**src/rtl/csi_packet_parser.sv**
```systemverilog
// rtl/csi_packet_parser.sv - CSI-2 packet header parser and RAW payload forwarder
//
// Purpose: parses CSI-2 packet headers from the merged 32-bit receiver word
// stream. Payload words of the accepted long data type are forwarded with
// byte enables. Frame, line and error strobes are emitted, and the frame
// number and line index are tracked for the RAM address generator.
//
// Ports:
//   sys_clk      in   1   system clock
//   reset        in   1   synchronous, active-high
//   in_valid     in   1   in_data valid this cycle
//   in_sop       in   1   first word after HS sync (packet header)
//   in_data      in  32   received word, [7:0] first on the wire
//   pix_valid    out  1   payload word valid
//   pix_data     out 32   payload word
//   pix_be       out  4   byte enables (partial only on the last word)
//   pix_last     out  1   last payload word of the packet
//   frame_start  out  1   FS short packet pulse
//   frame_end    out  1   FE short packet pulse
//   line_start   out  1   accepted long header pulse
//   frame_num    out 16   WC field of the last FS
//   line_idx     out 16   current/next accepted line within the frame
//   trunc_err    out  1   sop arrived before the payload finished
//   len_err      out  1   long header with WC > MAX_WC
module csi_packet_parser #(
  parameter logic [5:0]  ACCEPT_DT = 6'h2B,
  parameter logic [15:0] MAX_WC    = 16'd4096
) (
  input  logic        sys_clk,
  input  logic        reset,
  input  logic        in_valid,
  input  logic        in_sop,
  input  logic [31:0] in_data,
  output logic        pix_valid,
  output logic [31:0] pix_data,
  output logic [3:0]  pix_be,
  output logic        pix_last,
  output logic        frame_start,
  output logic        frame_end,
  output logic        line_start,
  output logic [15:0] frame_num,
  output logic [15:0] line_idx,
  output logic        trunc_err,
  output logic        len_err
);

  typedef enum logic [1:0] {
    IDLE    = 2'd0,
    PAYLOAD = 2'd1,
    SKIP    = 2'd2
  } state_t;

  state_t      state, state_d;
  logic [15:0] rem, rem_d;

  // Header fields; VC (in_data[7:6]) and ECC (in_data[31:24]) are ignored.
  logic [5:0]  hdr_dt;
  logic [15:0] hdr_wc;
  logic        hdr_seen;
  logic        hdr_short;
  logic        hdr_too_long;
  logic        hdr_accept;
  logic        pay_word;
  logic        pay_end;

  assign hdr_dt       = in_data[5:0];
  assign hdr_wc       = in_data[23:8];
  assign hdr_seen     = in_valid && in_sop;
  assign hdr_short    = (hdr_dt < 6'h10);
  assign hdr_too_long = !hdr_short && (hdr_wc > MAX_WC);
  assign hdr_accept   = !hdr_short && !hdr_too_long && (hdr_dt == ACCEPT_DT);
  assign pay_word     = in_valid && !in_sop && (state == PAYLOAD);
  assign pay_end      = (rem <= 16'd4);

  // Next-value signals for the registered outputs
  logic        pix_valid_d;
  logic [31:0] pix_data_d;
  logic [3:0]  pix_be_d;
  logic        pix_last_d;
  logic        frame_start_d;
  logic        frame_end_d;
  logic        line_start_d;
  logic [15:0] frame_num_d;
  logic [15:0] line_idx_d;
  logic        trunc_err_d;
  logic        len_err_d;

  // State register and output registers
  always_ff @(posedge sys_clk) begin
    if (reset) begin
      state       <= IDLE;
      rem         <= 16'd0;
      pix_valid   <= 1'b0;
      pix_data    <= 32'd0;
      pix_be      <= 4'd0;
      pix_last    <= 1'b0;
      frame_start <= 1'b0;
      frame_end   <= 1'b0;
      line_start  <= 1'b0;
      frame_num   <= 16'd0;
      line_idx    <= 16'd0;
      trunc_err   <= 1'b0;
      len_err     <= 1'b0;
    end else begin
      state       <= state_d;
      rem         <= rem_d;
      pix_valid   <= pix_valid_d;
      pix_data    <= pix_data_d;
      pix_be      <= pix_be_d;
      pix_last    <= pix_last_d;
      frame_start <= frame_start_d;
      frame_end   <= frame_end_d;
      line_start  <= line_start_d;
      frame_num   <= frame_num_d;
      line_idx    <= line_idx_d;
      trunc_err   <= trunc_err_d;
      len_err     <= len_err_d;
    end
  end

  // Next-state logic; a sop word is always a header, whatever the state
  always_comb begin
    state_d = state;
    rem_d   = rem;
    if (hdr_seen) begin
      if (hdr_short) begin
        state_d = IDLE;
      end else if (hdr_accept && (hdr_wc != 16'd0)) begin
        state_d = PAYLOAD;
        rem_d   = hdr_wc;
      end else begin
        state_d = SKIP;
      end
    end else if (pay_word) begin
      if (pay_end) begin
        state_d = SKIP;   // trailing CRC / padding is dropped
      end else begin
        rem_d = rem - 16'd4;
      end
    end
  end

  // Output logic (values registered on the next edge)
  always_comb begin
    pix_valid_d   = 1'b0;
    pix_data_d    = 32'd0;
    pix_be_d      = 4'd0;
    pix_last_d    = 1'b0;
    frame_start_d = 1'b0;
    frame_end_d   = 1'b0;
    line_start_d  = 1'b0;
    frame_num_d   = frame_num;
    line_idx_d    = line_idx;
    trunc_err_d   = 1'b0;
    len_err_d     = 1'b0;

    if (hdr_seen) begin
      // An interrupted payload is abandoned without pix_last or a line count
      trunc_err_d = (state == PAYLOAD);
      if (hdr_short) begin
        if (hdr_dt == 6'h00) begin
          frame_start_d = 1'b1;
          frame_num_d   = hdr_wc;
          line_idx_d    = 16'd0;
        end else if (hdr_dt == 6'h01) begin
          frame_end_d = 1'b1;
        end
      end else if (hdr_too_long) begin
        len_err_d = 1'b1;
      end else if (hdr_accept) begin
        line_start_d = 1'b1;
        // An empty accepted line completes immediately
        if (hdr_wc == 16'd0) begin
          line_idx_d = line_idx + 16'd1;
        end
      end
    end else if (pay_word) begin
      pix_valid_d = 1'b1;
      pix_data_d  = in_data;
      if (pay_end) begin
        pix_last_d = 1'b1;
        line_idx_d = line_idx + 16'd1;
        // rem is 1..4 here; anything not 1..3 is a full word
        case (rem[2:0])
          3'd1:    pix_be_d = 4'b0001;
          3'd2:    pix_be_d = 4'b0011;
          3'd3:    pix_be_d = 4'b0111;
          default: pix_be_d = 4'b1111;
        endcase
      end else begin
        pix_be_d = 4'hF;
      end
    end
  end

endmodule

```
**config.mk**
```make
export PLATFORM = ihp-sg13g2
export DESIGN_NAME = csi_packet_parser
export DESIGN_NICKNAME = d
export VERILOG_FILES = /design/src/rtl/csi_packet_parser.sv
export SDC_FILE = /design/constraint.sdc
export NUM_CORES = 1
export LEC_CHECK = 0
export BUFFER_PORTS_ARGS = -buffer_cell sg13g2_buf_4
export CORE_ASPECT_RATIO = 1.4
export CORE_UTILIZATION = 50
export DETAILED_ROUTE_END_ITERATION = 12
export PLACE_DENSITY = 0.77
export SYNTH_ARGS = -nofsm -noshare
export SYNTH_HDL_FRONTEND = slang
export SYNTH_SLANG_ARGS = --single-unit
```
**constraint.sdc**
```tcl
create_clock -name sys_clk -period 2.1 [get_ports sys_clk]
set_clock_uncertainty 0.15 [all_clocks]
set_input_delay 0.315 -clock sys_clk [delete_from_list [all_inputs] [get_ports sys_clk]]
set_output_delay 0.315 -clock sys_clk [all_outputs]
set_load 0.01 [all_outputs]
```
==> run_results.csv <==
group,metric,value,unit
status,status,"finished with violations",
status,violations,"max-fanout violations",
floorplanning,die_h,181,µm
worst_hold_path,hp-start,"in_data[31]",
routing,drc_errors,0,
power_and_ir_drop,p_switching,618,µW
logic_synthesis,synthSimpleGateAreaFrac,24.0,%
floorplanning,initial_utilization,51.2,%
logic_synthesis,synth_compound_area_share,8.77,%
logic_synthesis,avgSynthCellArea,18.1,µm²
clocking,cts_buffers,17,
place,place.detailed.hpwl,13.1,mm
worst_setup_path,crit_chain,"or4_1, or4_1, o21ai_1, buf_1, buf_1, nand4_1, xor2_1, nor2_1",
grt,grtUsageTotal,9.21,%
layout,fillers,676,
timing,fanout_violations,1,
routing,ant_nets,0,
layout,area_growth,42.8,%
worst_hold_path,whs_path_depth,2,
routing,vias,3635,
clocking,ctsHtreeMaxLevel,4,
grt,grt_max_degree,17,
floorplanning,nWellTaps,0,
routing,wl,17.2,mm
logic_synthesis,ys_seq_elements,93,
power_and_ir_drop,p_int,3.61,mW
layout,regArea,4560,µm²
layout,drive_above_1_share,20.0,%
routing,wl_metal3,6.08,mm
timing,tns,0,ns
worst_setup_path,arrival,1.83,ns
routing,drtPass1Iterations,4,
worst_setup_path,setup.worst_path.start,"rem[6]",
power_and_ir_drop,p_clk_share,39.7,%
logic_synthesis,synthCells,424,
power_and_ir_drop,ir_worst_vdd,0.00528,V
timing,period_share,86.6,%
layout,n_antenna_cell,0,
logic_synthesis,syn-cell-area,7660,µm²
timing,max_freq,550,MHz
clocking,clkTransAtPathRegs,0.03,ns
floorplanning,fp.coreArea,15000,µm²
logic_synthesis,ys_warn_count,1,
routing,drt_iter0_markers,194,
worst_hold_path,holdPathEnd,"pix_data[31]",
power_and_ir_drop,seq_power_share,56.9,%
worst_setup_path,cp-start-kind,"flop",
power_and_ir_drop,power.density,387,nW/µm²
logic_synthesis,synthMuxAreaShare,1.42,%
worst_setup_path,reg2reg_to,"line_idx[8]",
routing,wl_metal4,368,µm
timing,max_slew_margin,88.6,%
clocking,clk_latency,0.29,ns
timing,period_needed,1.82,ns
floorplanning,num_rows,38,
floorplanning,fp.dieW,140,µm
grt,antenna_found_initial,0,
grt,first_global_vias,3656,
place,routabilityCongestion,0.484,
clocking,cts_setup_buffers,0,
grt,overflow,0,
timing,finalHoldViolCount,0,
worst_setup_path,required,2.11,ns
worst_setup_path,endpoint_kind,"flop",
worst_setup_path,rr_startpoint,"rem[6]",
timing,tightest_slew,0.287,ns
worst_setup_path,cpLargestDelayFamily,"simple AND/OR/NAND/NOR gates",
logic_synthesis,synth_cell_types,30,
worst_hold_path,hold_path_class,"input port to flop",
power_and_ir_drop,netSwitchingFraction,14.6,%
worst_setup_path,crit_type,"flop to flop",
routing,top_layer,"Metal4",
worst_setup_path,cp_num_buf_inv,2,
flow_run,max_cap_viol_count,0,
worst_setup_path,cp_slowest_cell,"or4_1",
power_and_ir_drop,leakagePower,335,nW
routing,post_drt_wl_per_cell,25.8,µm
layout,multiInputGateArea,2850,µm²
timing,rsz0062_at_grt,"no",
routing,metal2_length,10.8,mm
routing,via_per_inst,5.43,
layout,nets,704,
place,io_buffers,110,
worst_setup_path,r2r_cells,8,
floorplanning,die-area,25300,µm²
clocking,cts_tree,"built",
power_and_ir_drop,share_comb_of_total_power,3.4,%
worst_setup_path,reg2reg_slack,0.28,ns
layout,utilization,73.1,%
timing,setup_viol,0,
clocking,root_buffer,"buf_8",
logic_synthesis,synth-xor-area-share,3.03,%
floorplanning,ios,111,
logic_synthesis,synth_seq_area_share,59.5,%
grt,grt_first_pass_wirelength,26.0,mm
worst_setup_path,cp_max_fo,8,
timing,slew_viol_final,0,
worst_setup_path,cpPeakStageDelay,0.28,ns
logic_synthesis,synth_comb_area_leader,"simple AND/OR/NAND/NOR gates",
clocking,clock_sinks,93,
clocking,clockBufferDepth,2,
-- layer usage --
layer   up-vias  track usage (%)
Metal5        -                0
Metal4        0                0
Metal3       69             11.5
Metal2     1654             27.2
Metal1     1912                -
-- synth_stat cells --
cell	n	share of area, %
buf_2	3	0.36
tiehi	1	0.095
buf_1	21	2.0
o21ai_1	21	2.5
and2_1	44	5.2
a22oi_1	5	0.71
xor2_1	13	2.5
a221oi_1	1	0.19
a21o_1	1	0.17
nand2_1	48	4.5
and4_1	5	0.95
xnor2_1	3	0.57
mux2_1	6	1.4
nand3b_1	4	0.66
or3_1	1	0.17
nor3_1	7	0.83
dfrbpq_1	93	60
nor4_2	3	0.85
nor3_2	2	0.43
inv_1	12	0.85
nor2b_1	4	0.47
and3_1	4	0.66
nand2b_1	4	0.47
nand3_1	12	1.4
nand4_1	10	1.4
nor4_1	5	0.71
a21oi_1	44	5.2
or2_1	10	1.2
nor2_1	32	3.0
or4_1	5	0.95
-- power by group through the flow --
stage	Combinational, mW	Clock, mW	Sequential, mW
after floorplan	0.0567	0	2.43
after global placement	0.123	0	2.43
after detailed placement	0.126	0	2.43
after CTS	0.130	1.70	2.41
after global routing	0.157	1.76	2.40
final	0.143	1.68	2.41
-- repair_timing --
action                                 4_1_cts  5_1_grt
gates resized for setup                      0        0
hold buffers                                 3        6
endpoints found under the hold margin        3        6
-- cells by family after synthesis --
| kind of cell | Yosys count |
|---|---|
| XOR/XNOR | 16 |
| AND/OR/NAND/NOR | 200 |
| flip-flops | 93 |
| multiplexers | 6 |
| buffers and inverters | 36 |
| AO/OA/AOI/OAI | 72 |
| other | 1 |
-- through the flow --
stage | area, µm² | power (mW) | hold WS [ns] | setup slack [ns] | instances
final | 10900 | 4.23 | 0.0266 | 0.282 | 669
after global placement | 10000 | 2.55 | 0.126 | 0.234 | 640
after detailed placement | 10000 | 2.55 | 0.131 | 0.124 | 640
after floorplan | 8320 | 2.48 | 0.101 | 0.446 | 516
after global routing | 10900 | 4.32 | 0.000395 | 0.156 | 669
after CTS | 10800 | 4.23 | 0.000719 | 0.305 | 663
-- flip-flops by register name, summed over array words and instances, names as in the netlist, 2 cells and up --
signal     count
rem           16
state          2
pix_be         4
frame_num     16
pix_data      32
line_idx      16
-- how the worst max path moves through the flow --
stage / endpoint / slack [ns] / depth (start not counted)
global placement: line_idx[10] / 0.23 / 9
floorplan: line_idx[15] / 0.45 / 6
CTS: rem[10] / 0.31 / 7
finish: line_idx[8] / 0.28 / 8
global route: rem[10] / 0.16 / 7
detailed placement: rem[10] / 0.12 / 8
-- final cells by class --
| cell class | instances | share of cell area, % |
|---|---|---|
| multi-input cells | 294 | 26.1 |
| inverters | 12 | 0.597 |
| flip-flops and latches | 93 | 41.7 |
| tie cells | 93 | 6.17 |
| repair buffers | 157 | 18.5 |
| clock inverters | 3 | 0.149 |
| clock buffers | 17 | 6.85 |
-- layout by cell type, fill, tap and decap left out, types with 5 or more instances in the layout --
cell type      Yosys  routed
buf_4              0     110
dfrbpq_1          93      93
tiehi              1      93
nand2_1           48      48
and2_1            44      44
a21oi_1           44      44
buf_1             21      36
nor2_1            32      32
o21ai_1           21      21
buf_16             0      16
inv_1             12      15
xor2_1            13      13
nand3_1           12      12
nand4_1           10      10
or2_1             10      10
dlygate4sd3_1      0       9
nor3_1             7       7
mux2_1             6       6
or4_1              5       5
nor4_1             5       5
a22oi_1            5       5
and4_1             5       5
Note: power is estimated with default switching activity, not from simulation.
